<file path="config.mk">
export PLATFORM = asap7
export DESIGN_NAME = seq_array_multiplier_flat
export DESIGN_NICKNAME = d
export VERILOG_FILES = /design/src/rtl/seq_array_multiplier_if.sv /design/src/rtl/seq_array_multiplier.sv /design/src/flat_wrapper.sv
export SDC_FILE = /design/constraint.sdc
export NUM_CORES = 1
export LEC_CHECK = 0
export BUFFER_PORTS_ARGS = -buffer_cell BUFx2_ASAP7_75t_R
export CAP_MARGIN = 10
export CORE_MARGIN = 2
export CORE_UTILIZATION = 55
export CORNER = WC
export DETAILED_ROUTE_END_ITERATION = 10
export PLACE_DENSITY = 0.78
export SLEW_MARGIN = 20
export SYNTH_ARGS = -nofsm -noshare
export SYNTH_HDL_FRONTEND = slang
export SYNTH_SLANG_ARGS = --single-unit
export TNS_END_PERCENT = 30
</file>
<file path="constraint.sdc">
# times in ps, capacitances in fF
create_clock -name clk -period 810 [get_ports clk]
set_input_delay 243 -clock clk [delete_from_list [all_inputs] [get_ports clk]]
set_output_delay 243 -clock clk [all_outputs]
set_load 0.5 [all_outputs]
</file>
<file path="src/rtl/seq_array_multiplier_if.sv">
// Operand/result bundle for seq_array_multiplier.
// Handshake: start is a one-cycle request and is accepted on a rising edge only
// while busy=0; done is a one-cycle pulse marking product as newly valid, and
// product holds its value until the next done.
interface seq_array_multiplier_if #(
    parameter int WIDTH = 8
);
    logic                   start;
    logic                   signed_mode;
    logic [WIDTH-1:0]       a;
    logic [WIDTH-1:0]       b;
    logic                   busy;
    logic                   done;
    logic [2*WIDTH-1:0]     product;

    modport master (
        output start, signed_mode, a, b,
        input  busy, done, product
    );

    modport slave (
        input  start, signed_mode, a, b,
        output busy, done, product
    );
endinterface

</file>
<file path="src/rtl/seq_array_multiplier.sv">
// Multi-cycle radix-2 shift-add multiplier, unsigned or two's-complement per
// operation. Magnitudes are multiplied and the sign is applied once at the end,
// so one WIDTH+1-bit adder serves both modes.
module seq_array_multiplier #(
    parameter int WIDTH = 8
) (
    input  logic                 clk,
    input  logic                 rst_n,
    seq_array_multiplier_if.slave bus,
    output logic [1:0]           o_dbg_state
);
    localparam int PW = 2 * WIDTH;
    localparam int CW = (WIDTH > 2) ? $clog2(WIDTH) : 1;
    localparam logic [CW-1:0] LAST_STEP = CW'(WIDTH - 1);

    typedef enum logic [1:0] {
        S_IDLE = 2'd0,
        S_CALC = 2'd1,
        S_DONE = 2'd2
    } state_t;

    state_t            r_state;
    state_t            w_state_next;
    logic [WIDTH-1:0]  r_mcand;
    logic [WIDTH-1:0]  r_mplier;
    logic [PW-1:0]     r_acc;
    logic [PW-1:0]     r_product;
    logic [CW-1:0]     r_cnt;
    logic              r_neg;

    logic              w_accept;
    logic              w_last;
    logic [WIDTH-1:0]  w_a_mag;
    logic [WIDTH-1:0]  w_b_mag;
    logic [WIDTH-1:0]  w_addend;
    logic [WIDTH:0]    w_sum;
    logic [PW-1:0]     w_acc_next;
    logic [PW-1:0]     w_prod_final;

    // A new request is taken in IDLE or DONE; in CALC every input is ignored.
    assign w_accept = (r_state != S_CALC) && bus.start;
    assign w_last   = (r_state == S_CALC) && (r_cnt == LAST_STEP);

    // Magnitudes: -2^(WIDTH-1) negates to itself, which reads correctly as unsigned.
    assign w_a_mag = (bus.signed_mode && bus.a[WIDTH-1]) ? (~bus.a + WIDTH'(1)) : bus.a;
    assign w_b_mag = (bus.signed_mode && bus.b[WIDTH-1]) ? (~bus.b + WIDTH'(1)) : bus.b;

    // One shift-add step: conditional add into the upper half, carry kept, shift right.
    assign w_addend     = r_mplier[0] ? r_mcand : '0;
    assign w_sum        = {1'b0, r_acc[PW-1:WIDTH]} + {1'b0, w_addend};
    assign w_acc_next   = {w_sum, r_acc[WIDTH-1:1]};
    assign w_prod_final = r_neg ? (~w_acc_next + PW'(1)) : w_acc_next;

    // State register.
    always_ff @(posedge clk or negedge rst_n) begin
        if (!rst_n) begin
            r_state <= S_IDLE;
        end else begin
            r_state <= w_state_next;
        end
    end

    // Next-state and status outputs.
    always_comb begin
        w_state_next = r_state;
        bus.busy     = 1'b0;
        bus.done     = 1'b0;
        case (r_state)
            S_IDLE: begin
                if (bus.start) begin
                    w_state_next = S_CALC;
                end
            end
            S_CALC: begin
                bus.busy = 1'b1;
                if (w_last) begin
                    w_state_next = S_DONE;
                end
            end
            S_DONE: begin
                bus.done     = 1'b1;
                w_state_next = bus.start ? S_CALC : S_IDLE;
            end
            default: begin
                w_state_next = S_IDLE;
            end
        endcase
    end

    // Operand capture, iteration datapath and result register.
    always_ff @(posedge clk or negedge rst_n) begin
        if (!rst_n) begin
            r_mcand   <= '0;
            r_mplier  <= '0;
            r_acc     <= '0;
            r_cnt     <= '0;
            r_neg     <= 1'b0;
            r_product <= '0;
        end else if (w_accept) begin
            r_mcand  <= w_a_mag;
            r_mplier <= w_b_mag;
            r_neg    <= bus.signed_mode & (bus.a[WIDTH-1] ^ bus.b[WIDTH-1]);
            r_acc    <= '0;
            r_cnt    <= '0;
        end else if (r_state == S_CALC) begin
            r_acc    <= w_acc_next;
            r_mplier <= r_mplier >> 1;
            r_cnt    <= r_cnt + CW'(1);
            if (w_last) begin
                r_product <= w_prod_final;
            end
        end
    end

    assign bus.product = r_product;
    assign o_dbg_state = r_state;
endmodule

</file>
<file path="src/flat_wrapper.sv">
// flat-port wrapper written by rule: the top's interface ports become plain ports
module seq_array_multiplier_flat 
#(
    parameter int WIDTH = 8
)
  (clk, rst_n, o_dbg_state, bus_start, bus_signed_mode, bus_a, bus_b, bus_busy, bus_done, bus_product);
  seq_array_multiplier_if #(.WIDTH(WIDTH)) bus_i ();
  input  logic clk;
  input  logic rst_n;
  output logic [1:0] o_dbg_state;
  input wire logic [$bits(bus_i.start)-1:0] bus_start;
  input wire logic [$bits(bus_i.signed_mode)-1:0] bus_signed_mode;
  input wire logic [$bits(bus_i.a)-1:0] bus_a;
  input wire logic [$bits(bus_i.b)-1:0] bus_b;
  output wire logic [$bits(bus_i.busy)-1:0] bus_busy;
  output wire logic [$bits(bus_i.done)-1:0] bus_done;
  output wire logic [$bits(bus_i.product)-1:0] bus_product;
  assign bus_i.start = bus_start;
  assign bus_i.signed_mode = bus_signed_mode;
  assign bus_i.a = bus_a;
  assign bus_i.b = bus_b;
  assign bus_busy = bus_i.busy;
  assign bus_done = bus_i.done;
  assign bus_product = bus_i.product;
  seq_array_multiplier #(.WIDTH(WIDTH)) u_core (.clk(clk), .rst_n(rst_n), .bus(bus_i), .o_dbg_state(o_dbg_state));
endmodule
</file>
Word level (Yosys, flattened, before mapping)
Index checks and enable logic that the tools add are counted.
- register bits after elaboration: 54
- multiplexer cells: 16
- reductions and logical operators: 8
- equal/unequal tests: 6
- bitwise operators: 6
- add/subtract/negate cells: 5
- operators by type and width (kind ; count):
    $mux 16 ; 3
    $mux 8 ; 5
    $add 16x1->16 const B ; 1
    $add 8x1->8 const B ; 2
    $not 16->16 ; 1
    $not 8->8 ; 2
    $add 8x8->9 ; 1
    $mux 3 ; 2
    $pmux 2 s3 ; 1
    $logic_and 1x1->1 ; 4
    $mux 2 ; 2
    $ne 2x1->1 const B ; 2
    $add 3x1->3 const B ; 1
    $eq 3x3->1 const B ; 1
    $mux 1 ; 3
    $reduce_and 3->1 ; 1
    $eq 2x1->1 const B ; 1
    $eq 2x2->1 const B ; 1
    $logic_not 2->1 ; 1
    $ne 2x2->1 const B ; 1
    $reduce_and 2->1 ; 1
    $reduce_bool 2->1 ; 1
    $and 1x1->1 ; 1
    $not 1->1 ; 1
    $xor 1x1->1 ; 1

Logic depth before layout (Yosys ltp)
Gate-level depths: netlist (run 1).
- depth after elaboration: 5
- depth in mapped cells: 12
- gate-level depth less buffers: 11

Worst setup path before layout (run 1)
OpenSTA, ideal clock, no wires.
- path kind: register to register
- start: reg u_core.r_mplier[0]
- end: reg u_core.r_product[14] (netlist: u_core.bus.product[14])
- setup slack: 166.9 ps
- cell stages (with the launch flop): 13
- arrival: 609.1 ps
- clock period less this slack: 643.1 ps
- path buffers: 2
- path through: DFFASRHQNx1 > BUFx4f > BUFx4f > NOR2x1 > FAx1 > AO21x1 > AO221x1 > NAND2x1 > AO221x1 > AND4x1 > AO21x2 > XOR2x1 > AO21x2
- longest elaborated chain between the ends: 5
- ends and longest elaborated chain (what ; RTL line ; text):
    start: declaration ; seq_array_multiplier.sv:25 ; logic [WIDTH-1:0] r_mplier;
    start signal: assignment ; seq_array_multiplier.sv:101 ; r_mplier <= w_b_mag;
    start signal: assignment ; seq_array_multiplier.sv:107 ; r_mplier <= r_mplier >> 1;
    $mux 8 (*) ; seq_array_multiplier.sv:49 ; assign w_addend = r_mplier[0] ? r_mcand : '0;
    $add 8x8->9 (*) ; seq_array_multiplier.sv:50 ; assign w_sum = {1'b0, r_acc[PW-1:WIDTH]} + {1'b0, w_addend};
    $not 16->16 ; seq_array_multiplier.sv:52 ; assign w_prod_final = r_neg ? (~w_acc_next + PW'(1)) : w_acc_next;
    $add 16x1->16 ; seq_array_multiplier.sv:52 ;
    $mux 16 (*) ; seq_array_multiplier.sv:52 ;
    end signal: assignment ; seq_array_multiplier.sv:110 ; r_product <= w_prod_final;
    end: declaration ; seq_array_multiplier.sv:27 ; logic [PW-1:0] r_product;
Every way passes the cells marked *; elsewhere a longest branch is shown, timed or not.
A chain may end at the register's enable or synchronous reset.

Final worst setup path (run 1)
Ends and elaborated chain as after synthesis.

==> results.json, run 1 <==
{
  "r2r-start": "u_core.r_mplier[0]$_DFFE_PN0P_",
  "setup_ws_ps": 127,
  "cts_buffers": 5,
  "postSynth.asyncResetShare_pct": 100,
  "dp.cells": 510,
  "power-per-cell-area_nw_per_um2": 6900,
  "synth-seq-cells": 53,
  "m4_wirelength_um": 82,
  "ant_nets": 0,
  "switching_share_pct": 40.4,
  "critPathMaxFanout": 22,
  "place.gp.congestion": 0.561,
  "finalCritPeriodShare_pct": 84.3,
  "dpl_cell_area_um2": 57.6,
  "dr.first_iter.drc_count": 59,
  "placeableCoreArea_um2": 91.3,
  "post-dp-hpwl_um": 648,
  "critical_path.startpoint_type": "flip-flop",
  "rrSetupSlack_ps": 127,
  "final_number_of_max_transition_violations": 0,
  "n_antenna_cell": 0,
  "worst_hold_startpoint": "u_core.r_mplier[1]$_DFFE_PN0P_",
  "worst_voltage_drop_across_the_vdd_grid_v": 0.00225,
  "run_status": "complete, no violations",
  "worst_slew_margin_rel_pct": 39.4,
  "critical_path.endpoint_type": "flip-flop",
  "std_cell_rows": 35,
  "post_cts.resized_instances": 0,
  "grt_first_pass_wirelength_mm": 1.45,
  "fp.dieArea_um2": 188,
  "hold_ep": "u_core.r_mplier[0]$_DFFE_PN0P_",
  "placement.io_buffers": 39,
  "finalCoreUtilization_pct": 64.0,
  "p_comb_share_pct": 60.1,
  "worst_skew_pair.late_latency_ps": 92,
  "timing.rr.end": "u_core.bus.product[14]$_DFFE_PN0P_",
  "mapped_cells": 368,
  "post_cts.repair.setup_buffers": 0,
  "worstPathRequired_ps": 876,
  "power.net_switching_w": 0.000163,
  "slew_at_the_pin_closest_to_its_max_slew_limit_ps": 194,
  "hold_buffers": 0,
  "p_int_w": 0.000240,
  "synth_warnings": 1,
  "report.final.setup_viol": 0,
  "setup.worst_path.class": "reg -> reg",
  "clk_path_buf_depth": 2,
  "max_freq_mhz": 1460,
  "routed_wirelength_um": 852,
  "final.fill_count": 506,
  "final_hold_violations": 0,
  "total_leakage_power_nw": 537,
  "reg2reg_depth": 11,
  "vias": 3362,
  "pin_count_of_the_biggest_net_entering_global_routing": 30,
  "p_seq_share_pct": 32.8,
  "worst_hold_path.num_cells": 1,
  "floorplan.initialDensity_pct": 56.9,
  "floorplan.io_pins": 40,
  "numClockSinks": 53,
  "sequential_cell_area_um2": 20.1,
  "clk_network_pwr_share_pct": 7.1,
  "synth_seq_area_share_pct": 38.6,
  "fin_skew_ps": 10.8,
  "clk_transition_reported_paths_ps": 81,
  "globalRouteTotalUtil_pct": 5.55,
  "maxUsedRoutingLayer": "M5",
  "cts_tree": "built",
  "clockRootBuffer": "BUFx2_ASAP7_75t_R",
  "multi_input_area_um2": 28.4,
  "fin_nets": 470,
  "grt_setup_unrepaired": "false",
  "fp.dieH_um": 13.7,
  "overflow_left_after_global_routing": 0,
  "drt_drc_violations_left": 0,
  "critical_path_arrival_ps": 750,
  "hold_path.class": "reg -> reg",
  "postLayoutCellArea_um2": 58.5,
  "first_pass_iters": 3,
  "number_of_distinct_library_cells_after_synthesis": 39,
  "totalNegativeSetupSlack_ps": 0,
  "dominantRegCellSynth": "DFFASRHQNx1_ASAP7_75t_R",
  "preCtsSetupSlack_ps": 141,
  "die-width_um": 13.7,
  "final_cell_count_without_fillers": 520,
  "min_period_ps": 683,
  "netlist_area_um2": 52.0,
  "wl_per_cell_um": 1.64,
  "area.growth.synth_to_final_pct": 12.5,
  "first_global_vias": 3059,
  "synth.avg_cell_area_um2": 0.141,
  "detail_route.vias_per_cell": 6.47,
  "fraction_of_final_layout_cells_with_drive_strength_greater_than_1_pct": 34.2,
  "cts_htree_levels": 2,
  "drv.max_cap_violation_count": 0,
  "m2_length_um": 367,
  "route.m3.wl_um": 391
}
[state kept, by name, indices dropped and copies added (netlist names)]
| name | cells |
|---|---|
| u_core.r_cnt | 3 |
| u_core.r_acc | 15 |
| u_core.bus.product | 16 |
| u_core.r_mplier | 8 |
| u_core.r_neg | 1 |
| u_core.r_mcand | 8 |
| u_core.o_dbg_state | 2 |
[through the flow]
step	hold WS, ps	power (W)
floorplan	79.2	0.000348
global placement	81.5	0.000374
detailed placement	82.5	0.000378
CTS	79.3	0.000405
global route	82.2	0.000423
finish	79.0	0.000404
[worst max path at each step]
stage / from / endpoint / slack [ps]
after global routing: u_core.r_mplier[0]$_DFFE_PN0P_ / u_core.bus.product[14]$_DFFE_PN0P_ / 102
after floorplan: u_core.r_mplier[0]$_DFFE_PN0P_ / u_core.bus.product[14]$_DFFE_PN0P_ / 167
after detailed placement: u_core.r_mplier[0]$_DFFE_PN0P_ / u_core.bus.product[15]$_DFFE_PN0P_ / 141
final: u_core.r_mplier[0]$_DFFE_PN0P_ / u_core.bus.product[14]$_DFFE_PN0P_ / 127
after global placement: u_core.r_mplier[0]$_DFFE_PN0P_ / u_core.bus.product[15]$_DFFE_PN0P_ / 153
after CTS: u_core.r_mplier[0]$_DFFE_PN0P_ / u_core.bus.product[14]$_DFFE_PN0P_ / 128
[Yosys cell counts (all sizes together), types with 11 or more instances]
library cell	instances	area (µm²)
NAND2	22	1.92
INV	34	1.49
OA21	22	2.25
OAI21	21	2.45
NOR2	12	1.05
OR3	30	2.62
DFFASRHQN	53	20.1
AO21	32	2.83
OA211	11	1.28
AND2	11	0.962
AND3	21	1.97
XOR2	22	3.57
XNOR2	17	2.76
BUF	24	1.94
[power by group through the flow]
stage                     combinational, W  clock (W)  sequential (W)
after detailed placement          0.000241          0        0.000136
after CTS                         0.000242  0.0000290        0.000135
after global placement            0.000238          0        0.000135
final                             0.000243  0.0000286        0.000133
after global routing              0.000257  0.0000308        0.000135
after floorplan                   0.000224          0        0.000123
[logic make-up (layout without fill, tap and decap cells)]
logic type / after synthesis / in the layout / share of synthesized area (%)
flops: 53 / 53 / 38.6
simple gates: 111 / 111 / 19.2
buf+inv: 58 / 88 / 6.59
fa+ha+maj: 2 / 2 / 0.645
other cells: 1 / 53 / 0.0841
xor+xnor: 39 / 39 / 12.2
compound gates: 104 / 104 / 22.7
[cell type report]
class | count | area share [%]
Multi-Input combinational cell | 256 | 48.6
Sequential cell | 53 | 34.3
Timing Repair Buffer | 46 | 5.88
Tie cell | 53 | 3.96
Tap cell | 70 | 3.49
Inverter | 34 | 2.54
Clock buffer | 5 | 0.623
Clock inverter | 3 | 0.548
[critical path, stage by stage (launching register included)]
cell	delay [ps]
DFFASRHQNx1_ASAP7_75t_R	103
BUFx2_ASAP7_75t_R	85
NOR2x1_ASAP7_75t_R	44
FAx1_ASAP7_75t_R	73
AO21x1_ASAP7_75t_R	47
AO221x1_ASAP7_75t_R	39
AO211x2_ASAP7_75t_R	49
AO221x1_ASAP7_75t_R	54
AND4x1_ASAP7_75t_R	60
AO21x2_ASAP7_75t_R	40
XOR2x1_ASAP7_75t_R	30
AO21x2_ASAP7_75t_R	32
[layout by cell type, fill, tap and decap left out, drive strengths merged, types with 2 or more instances in the layout]
| cell type | synthesis | layout |
|---|---|---|
| DFFASRHQN | 53 | 53 |
| TIEHI | 1 | 53 |
| BUF | 24 | 51 |
| INV | 34 | 37 |
| AO21 | 32 | 32 |
| OR3 | 30 | 30 |
| NAND2 | 22 | 22 |
| OA21 | 22 | 22 |
| XOR2 | 22 | 22 |
| OAI21 | 21 | 21 |
| AND3 | 21 | 21 |
| XNOR2 | 17 | 17 |
| NOR2 | 12 | 12 |
| AND2 | 11 | 11 |
| OA211 | 11 | 11 |
| OR2 | 9 | 9 |
| AO211 | 4 | 4 |
| AO221 | 4 | 4 |
| AOI21 | 4 | 4 |
| OR4 | 3 | 3 |
| AND4 | 2 | 2 |
[per-layer routing]
layer / vias up / track usage (%)
M1: 1346 / -
M2: 1862 / 13.6
M3: 140 / 10.3
M4: 14 / 2.27
M5: 0 / 0.949
M6: 0 / 0
M7: - / 0
Power figures use the tool's default switching activity.
==> run 2, diff against run 1 <==
Settings changed: ABC_AREA set to 1.
Clock period 810 ps to 650 ps, I/O delays scaled along.
==> run 2 against run 1 <==
Effect of this change: clock skew is 0.30 ps lower; sequential share of layout area is 1.1 points lower; non-clock buffer count is 4 higher; flip-flop and latch count stayed put; largest power group unchanged.
==> results.json, run 2 <==
{
  "maxUsedRoutingLayer": "M5",
  "mapped_cells": 403,
  "synth-simple-area-share_pct": 21.4,
  "clockRootBuffer": "BUFx2_ASAP7_75t_R",
  "numClockSinks": 53,
  "post-dp-hpwl_um": 666,
  "dominantRegCellSynth": "DFFASRHQNx1_ASAP7_75t_R",
  "critPathMaxFanout": 11,
  "yosysTopAreaCellShare_pct": 37.2,
  "worst_slew_margin_rel_pct": 34.7,
  "final.fill_count": 536,
  "critical_path.endpoint_type": "flip-flop",
  "synth-seq-cells": 53,
  "routed_wirelength_um": 835,
  "r2r-start": "u_core.r_mplier[0]$_DFFE_PN0P_",
  "fp.dieArea_um2": 194,
  "postLayoutCellArea_um2": 60.4,
  "complex_gate_fraction_of_the_synthesized_area_pct": 19.4,
  "finalCoreUtilization_pct": 63.2,
  "setup.worst_path.class": "reg -> reg",
  "total_leakage_power_nw": 558,
  "fp.dieH_um": 13.9,
  "run_status": "complete, no violations",
  "cts_buffers": 5,
  "n_antenna_cell": 0,
  "worstPathRequired_ps": 711,
  "min_period_ps": 615,
  "floorplan.initialDensity_pct": 56.6,
  "first_pass_iters": 4,
  "detail_route.vias_per_cell": 6.07,
  "die-width_um": 13.9,
  "grt_first_pass_wirelength_mm": 1.46,
  "fin_nets": 503,
  "ant_nets": 0,
  "dr.first_iter.drc_count": 66,
  "drt_drc_violations_left": 0,
  "power-per-cell-area_nw_per_um2": 7320,
  "rrSetupSlack_ps": 35,
  "worst_voltage_drop_across_the_vdd_grid_v": 0.00251,
  "critical_path.startpoint_type": "flip-flop",
  "finalCritPeriodShare_pct": 94.7,
  "synthXorXnorAreaFrac_pct": 10.7,
  "synth.top_cells.by_area": "DFFASRHQNx1_ASAP7_75t_R, XOR2x2_ASAP7_75t_R, NOR2x1_ASAP7_75t_R",
  "pin_count_of_the_biggest_net_entering_global_routing": 32,
  "hold_path.class": "reg -> reg",
  "m4_wirelength_um": 91,
  "overflow_left_after_global_routing": 0,
  "synth_adder_area_share_pct": 0.378,
  "final_hold_violations": 0,
  "worst_hold_path.num_cells": 1,
  "yosys.cell_count.top_type": "INVx1_ASAP7_75t_R",
  "final_number_of_max_transition_violations": 0,
  "area.growth.synth_to_final_pct": 11.8,
  "cts_tree": "built",
  "cts_htree_levels": 2,
  "critical_path_arrival_ps": 677,
  "synth.top_cells.by_count": "INVx1_ASAP7_75t_R, DFFASRHQNx1_ASAP7_75t_R, NOR2x1_ASAP7_75t_R, AO21x1_ASAP7_75t_R, XOR2x2_ASAP7_75t_R",
  "grt_setup_unrepaired": "false",
  "placement.io_buffers": 39,
  "postSynth.asyncResetShare_pct": 100,
  "hold_buffers": 0,
  "report.final.setup_viol": 0,
  "dpl_cell_area_um2": 59.3,
  "route.m3.wl_um": 405,
  "slew_at_the_pin_closest_to_its_max_slew_limit_ps": 209,
  "place.gp.congestion": 0.560,
  "synth_seq_area_share_pct": 37.2,
  "placeableCoreArea_um2": 95.5,
  "std_cell_rows": 36,
  "hold_ep": "u_core.r_mplier[4]$_DFFE_PN0P_",
  "design_power_total_w": 0.000442,
  "worst_hold_startpoint": "u_core.r_mplier[4]$_DFFE_PN0P_",
  "floorplan.io_pins": 40,
  "clk_transition_reported_paths_ps": 71,
  "yosysTopAreaCell": "DFFASRHQNx1_ASAP7_75t_R",
  "first_global_vias": 3181,
  "layout.cells.most_common_list": "INVx1_ASAP7_75t_R, DFFASRHQNx1_ASAP7_75t_R, TIEHIx1_ASAP7_75t_R",
  "vias": 3371,
  "synth_warnings": 1,
  "timing.rr.end": "u_core.bus.product[14]$_DFFE_PN0P_",
  "hold_ws_ps": 79.1,
  "drv.max_cap_violation_count": 0,
  "fraction_of_final_layout_cells_with_drive_strength_greater_than_1_pct": 24.8,
  "globalRouteTotalUtil_pct": 5.49,
  "wl_per_cell_um": 1.50,
  "synth.avg_cell_area_um2": 0.134,
  "max_freq_mhz": 1620,
  "final_common_cell": "INVx1_ASAP7_75t_R",
  "number_of_distinct_library_cells_after_synthesis": 32,
  "netlist_area_um2": 54.0,
  "clk_path_buf_depth": 2,
  "m2_length_um": 321,
  "synth_comb_area_leader": "simple AND/OR/NAND/NOR gates",
  "largest_register_ff_count": 16,
  "fin_skew_ps": 10.5,
  "reg2reg_depth": 14,
  "worst_skew_pair.late_latency_ps": 88
}
[run 2: kinds of logic after synthesis]
kind of cell             after synthesis
flip-flops                            53
adder cells (fa/ha/maj)                1
XOR/XNOR                              36
AND/OR/NAND/NOR                      110
AO/OA/AOI/OAI                        100
other                                  1
buffers and inverters                102
[run 2: per-stage QoR]
| step | TNS [ps] | worst slack, ps | cells |
|---|---|---|---|
| 2_1_floorplan | 0 | 2.79 | 455 |
| 3_3_place_gp | -7.09 | -5.16 | 545 |
| 3_5_place_dp | -27.2 | -15.1 | 545 |
| 4_1_cts | 0 | 5.79 | 555 |
| 5_1_grt | 0 | 4.99 | 555 |
| 6_report | 0 | 34.5 | 555 |
[run 2: layer usage]
| layer | vias up | GRT usage [%] |
|---|---|---|
| M7 | - | 0 |
| M6 | 0 | 0 |
| M5 | 0 | 1.29 |
| M4 | 13 | 2.34 |
| M3 | 138 | 11.0 |
| M2 | 1847 | 12.1 |
| M1 | 1373 | - |
[run 2: worst max-delay path by stage]
stage               depth (start not counted)                                  to                      startpoint
finish                                     14  u_core.bus.product[14]$_DFFE_PN0P_  u_core.r_mplier[0]$_DFFE_PN0P_
global route                               14  u_core.bus.product[14]$_DFFE_PN0P_  u_core.r_mplier[0]$_DFFE_PN0P_
detailed placement                         12  u_core.bus.product[14]$_DFFE_PN0P_  u_core.r_mplier[0]$_DFFE_PN0P_
CTS                                        14  u_core.bus.product[14]$_DFFE_PN0P_  u_core.r_mplier[0]$_DFFE_PN0P_
global placement                           12  u_core.bus.product[14]$_DFFE_PN0P_  u_core.r_mplier[0]$_DFFE_PN0P_
floorplan                                  13  u_core.bus.product[14]$_DFFE_PN0P_  u_core.r_mplier[0]$_DFFE_PN0P_
[run 2: report_power, final]
group | leakage [nW] | switching (W) | total [W] | internal, W
combinational | 434 | 0.000137 | 0.000263 | 0.000126
sequential | 113 | 0.0000271 | 0.000141 | 0.000114
clock | 11.9 | 0.0000241 | 0.0000371 | 0.0000130
[run 2: what timing repair did]
| action | 4_1_cts | 5_1_grt |
|---|---|---|
| pin swaps | 1 | 0 |
| setup buffers | 2 | 0 |
| gates resized for setup | 0 | 1 |
| hold endpoints to repair | 0 | 0 |
| cloned | 0 | 0 |
| endpoints found under the setup margin | 3 | 2 |
[run 2: area by class of cell]
cell class | instances | area (µm²) | area share (%)
Multi-Input combinational cell | 247 | 28.1 | 46.4
Clock inverter | 2 | 0.394 | 0.652
Tap cell | 72 | 2.10 | 3.47
Tie cell | 53 | 2.32 | 3.84
Inverter | 72 | 3.16 | 5.24
Clock buffer | 6 | 0.569 | 0.941
Timing Repair Buffer | 50 | 3.73 | 6.18
Sequential cell | 53 | 20.1 | 33.3
[run 2: critical path, cell delays in order, from the launching register on]
cell and delay (ps):
DFFASRHQNx1_ASAP7_75t_R 94, BUFx2_ASAP7_75t_R 54, BUFx3_ASAP7_75t_R 69, NOR2x2_ASAP7_75t_R 35, NAND2x2_ASAP7_75t_R 31, NAND2x1_ASAP7_75t_R 31
XOR2x2_ASAP7_75t_R 66, NOR2x2_ASAP7_75t_R 28, OAI21x1_ASAP7_75t_R 24, NOR2x2_ASAP7_75t_R 30, NOR2x2_ASAP7_75t_R 32, INVx1_ASAP7_75t_R 25
AOI21x1_ASAP7_75t_R 22, OAI21x1_ASAP7_75t_R 23, NAND2x2_ASAP7_75t_R 22
==> run 3, diff against run 2 <==
Settings changed: BUFFER_PORTS_ARGS -buffer_cell BUFx2_ASAP7_75t_R to not set, DONT_BUFFER_PORTS set to 1, GPL_TIMING_DRIVEN set to 0, PLACE_DENSITY 0.78 to 0.74.
==> run 3 against run 2 <==
Effect of this change: flip-flop and latch count did not move; total power rose by 0.32%; combinational power grew 2%; critical path depth did not move; clock skew grew 2.9 ps; cell count decreased by 3.2%; core utilization is 1.3 points lower; global-route usage about the same; first-iteration DRC count rose by 23%; register-to-register slack better by 11 ps; count of clock-buffer cells in the layout is the same; final area fell by 2.1%.
==> results.json, run 3 (same netlist as run 2, synthesis figures left out) <==
{
  "worstSetupStartpoint": "u_core.r_mplier[0]$_DFFE_PN0P_",
  "final_cell_count_without_fillers": 537,
  "slew_at_the_pin_closest_to_its_max_slew_limit_ps": 135,
  "detail_route.vias_per_cell": 6.10,
  "placeableCoreArea_um2": 95.5,
  "cts_htree_levels": 2,
  "numClockSinks": 53,
  "cts_tree": "built",
  "die-width_um": 13.9,
  "dr.first_iter.drc_count": 81,
  "crit_slowest_cell": "DFFASRHQNx1_ASAP7_75t_R",
  "m4_wirelength_um": 92,
  "pin_count_of_the_biggest_net_entering_global_routing": 54,
  "std_cell_rows": 36,
  "rrSetupSlack_ps": 46,
  "reg2reg_depth": 14,
  "finalCritPeriodShare_pct": 93.0,
  "setup_ws_ps": 45.7,
  "report.final.setup_viol": 0,
  "layout.cells.most_common_list": "INVx1_ASAP7_75t_R, DFFASRHQNx1_ASAP7_75t_R, TIEHIx1_ASAP7_75t_R",
  "cts_buffers": 5,
  "power-per-cell-area_nw_per_um2": 7490,
  "routed_wirelength_um": 859,
  "clk_path_buf_depth": 2,
  "crit_chain": "BUFx12f -> BUFx12f -> NOR3x2 -> FAx1 -> BUFx3 -> NAND3x2 -> NOR2x2 -> OAI21x1 -> NOR2x2 -> NOR2x2 -> INVx1 -> AOI21x1 -> OAI21x1 -> NAND2x2",
  "worst_slew_margin_rel_pct": 57.8,
  "floorplan.initialDensity_pct": 56.6,
  "post-dp-hpwl_um": 703,
  "family_with_the_most_delay_on_the_worst_path": "simple AND/OR/NAND/NOR gates",
  "fp.dieArea_um2": 194,
  "wl_per_cell_um": 1.60,
  "grt_setup_unrepaired": "false",
  "clk_transition_reported_paths_ps": 77,
  "final_common_cell": "INVx1_ASAP7_75t_R",
  "final_number_of_max_transition_violations": 0,
  "post_cts.resized_instances": 0,
  "timing.rr.end": "u_core.bus.product[14]$_DFFE_PN0P_",
  "setup.worst_path.class": "reg -> reg",
  "place.gp.congestion": 0.560,
  "overflow_left_after_global_routing": 0,
  "finalCoreUtilization_pct": 62.0,
  "worst_skew_pair.late_latency_ps": 90,
  "hold_path.class": "in -> async",
  "critPathMaxFanout": 10,
  "dp.cells": 527,
  "worstPathRequired_ps": 710,
  "floorplan.io_pins": 40,
  "critical_path.startpoint_type": "flip-flop",
  "area.growth.synth_to_final_pct": 9.53,
  "first_global_vias": 3098,
  "fin_skew_ps": 13.4,
  "critPathMaxStageDelay_ps": 114,
  "clockRootBuffer": "BUFx2_ASAP7_75t_R",
  "largest_register_ff_count": 16,
  "globalRouteTotalUtil_pct": 5.50,
  "total_leakage_power_nw": 554,
  "cpMostUsedCell": "NOR2x2_ASAP7_75t_R",
  "min_period_ps": 604,
  "fin_nets": 485,
  "grt_first_pass_wirelength_mm": 1.43,
  "route.m3.wl_um": 419,
  "critical_path.endpoint_type": "flip-flop",
  "worst_voltage_drop_across_the_vdd_grid_v": 0.00308,
  "hold_buffers": 0,
  "drt_drc_violations_left": 0,
  "crit_buf_inv": 4,
  "fp.dieH_um": 13.9,
  "vias": 3275,
  "max_freq_mhz": 1650,
  "m2_length_um": 321,
  "fraction_of_final_layout_cells_with_drive_strength_greater_than_1_pct": 21.9,
  "drv.max_cap_violation_count": 0,
  "ant_nets": 0,
  "run_status": "complete, no violations",
  "preCtsSetupSlack_ps": -51.8,
  "first_pass_iters": 4,
  "r2r-start": "u_core.r_mplier[0]$_DFFE_PN0P_",
  "placement.io_buffers": 0,
  "final_hold_violations": 0,
  "n_antenna_cell": 0,
  "critical_path_arrival_ps": 664
}
## run 3: cell types whose count changed in the layout (fill, tap and decap cells not counted), sizes merged
cell	previous run	this run
BUF	56	38
CKINVDC	1	0
INV	73	74
## run 3: power breakdown
group / internal (W) / switching [W] / total [W]
logic: 0.000132 / 0.000136 / 0.000267
registers: 0.000114 / 0.0000290 / 0.000143
clock network: 0.00000886 / 0.0000238 / 0.0000326
## run 3: timing repair
| item | in CTS | in global routing |
|---|---|---|
| setup buffers | 2 | 0 |
| endpoints found under the hold margin | 0 | 0 |
| setup endpoints to repair | 5 | 0 |
## run 3: layout make-up
type | count | area [µm²]
buffer | 30 | 2.68
fill | 550 | 36.3
clock inverter | 2 | 0.175
tap | 72 | 2.10
timing repair buffer | 2 | 0.160
sequential | 53 | 20.1
tie | 53 | 2.32
clock buffer | 6 | 0.437
inverter | 72 | 3.16
multi-input combinational | 247 | 28.1
## run 3: worst register-to-register path, stage delays in order (launching register included)
cell and delay, ps:
DFFASRHQNx1_ASAP7_75t_R 114, BUFx12f_ASAP7_75t_R 39, BUFx12f_ASAP7_75t_R 33, NOR3x2_ASAP7_75t_R 29, FAx1_ASAP7_75t_R 83, BUFx3_ASAP7_75t_R 42
NAND3x2_ASAP7_75t_R 31, NOR2x2_ASAP7_75t_R 28, OAI21x1_ASAP7_75t_R 25, NOR2x2_ASAP7_75t_R 30, NOR2x2_ASAP7_75t_R 33, INVx1_ASAP7_75t_R 24
AOI21x1_ASAP7_75t_R 23, OAI21x1_ASAP7_75t_R 23, NAND2x2_ASAP7_75t_R 17
## run 3: how the worst max path moves through the flow
stage                                               to  slack [ps]  cells after the start
detailed placement  u_core.bus.product[14]$_DFFE_PN0P_         -52                     13
global route        u_core.bus.product[14]$_DFFE_PN0P_          23                     14
CTS                 u_core.bus.product[14]$_DFFE_PN0P_          47                     15
global placement    u_core.bus.product[14]$_DFFE_PN0P_         -42                     13
floorplan           u_core.bus.product[14]$_DFFE_PN0P_           3                     13
finish              u_core.bus.product[14]$_DFFE_PN0P_          46                     14
## run 3: routing by layer
| layer | track usage, % | vias up |
|---|---|---|
| M7 | 0 | - |
| M6 | 0 | 0 |
| M5 | 1.62 | 2 |
| M4 | 2.34 | 23 |
| M3 | 11.2 | 122 |
| M2 | 11.6 | 1792 |
| M1 | - | 1336 |
## run 3: through the flow
stage	hold slack (ps)	instance area, µm²	TNS (ps)	total power, W
floorplan	79.0	56.3	0	0.000387
global placement	82.0	58.4	-104	0.000408
detailed placement	82.4	58.4	-133	0.000412
CTS	56.6	59.2	0	0.000447
global route	48.5	59.2	0	0.000465
finish	58.4	59.2	0	0.000443
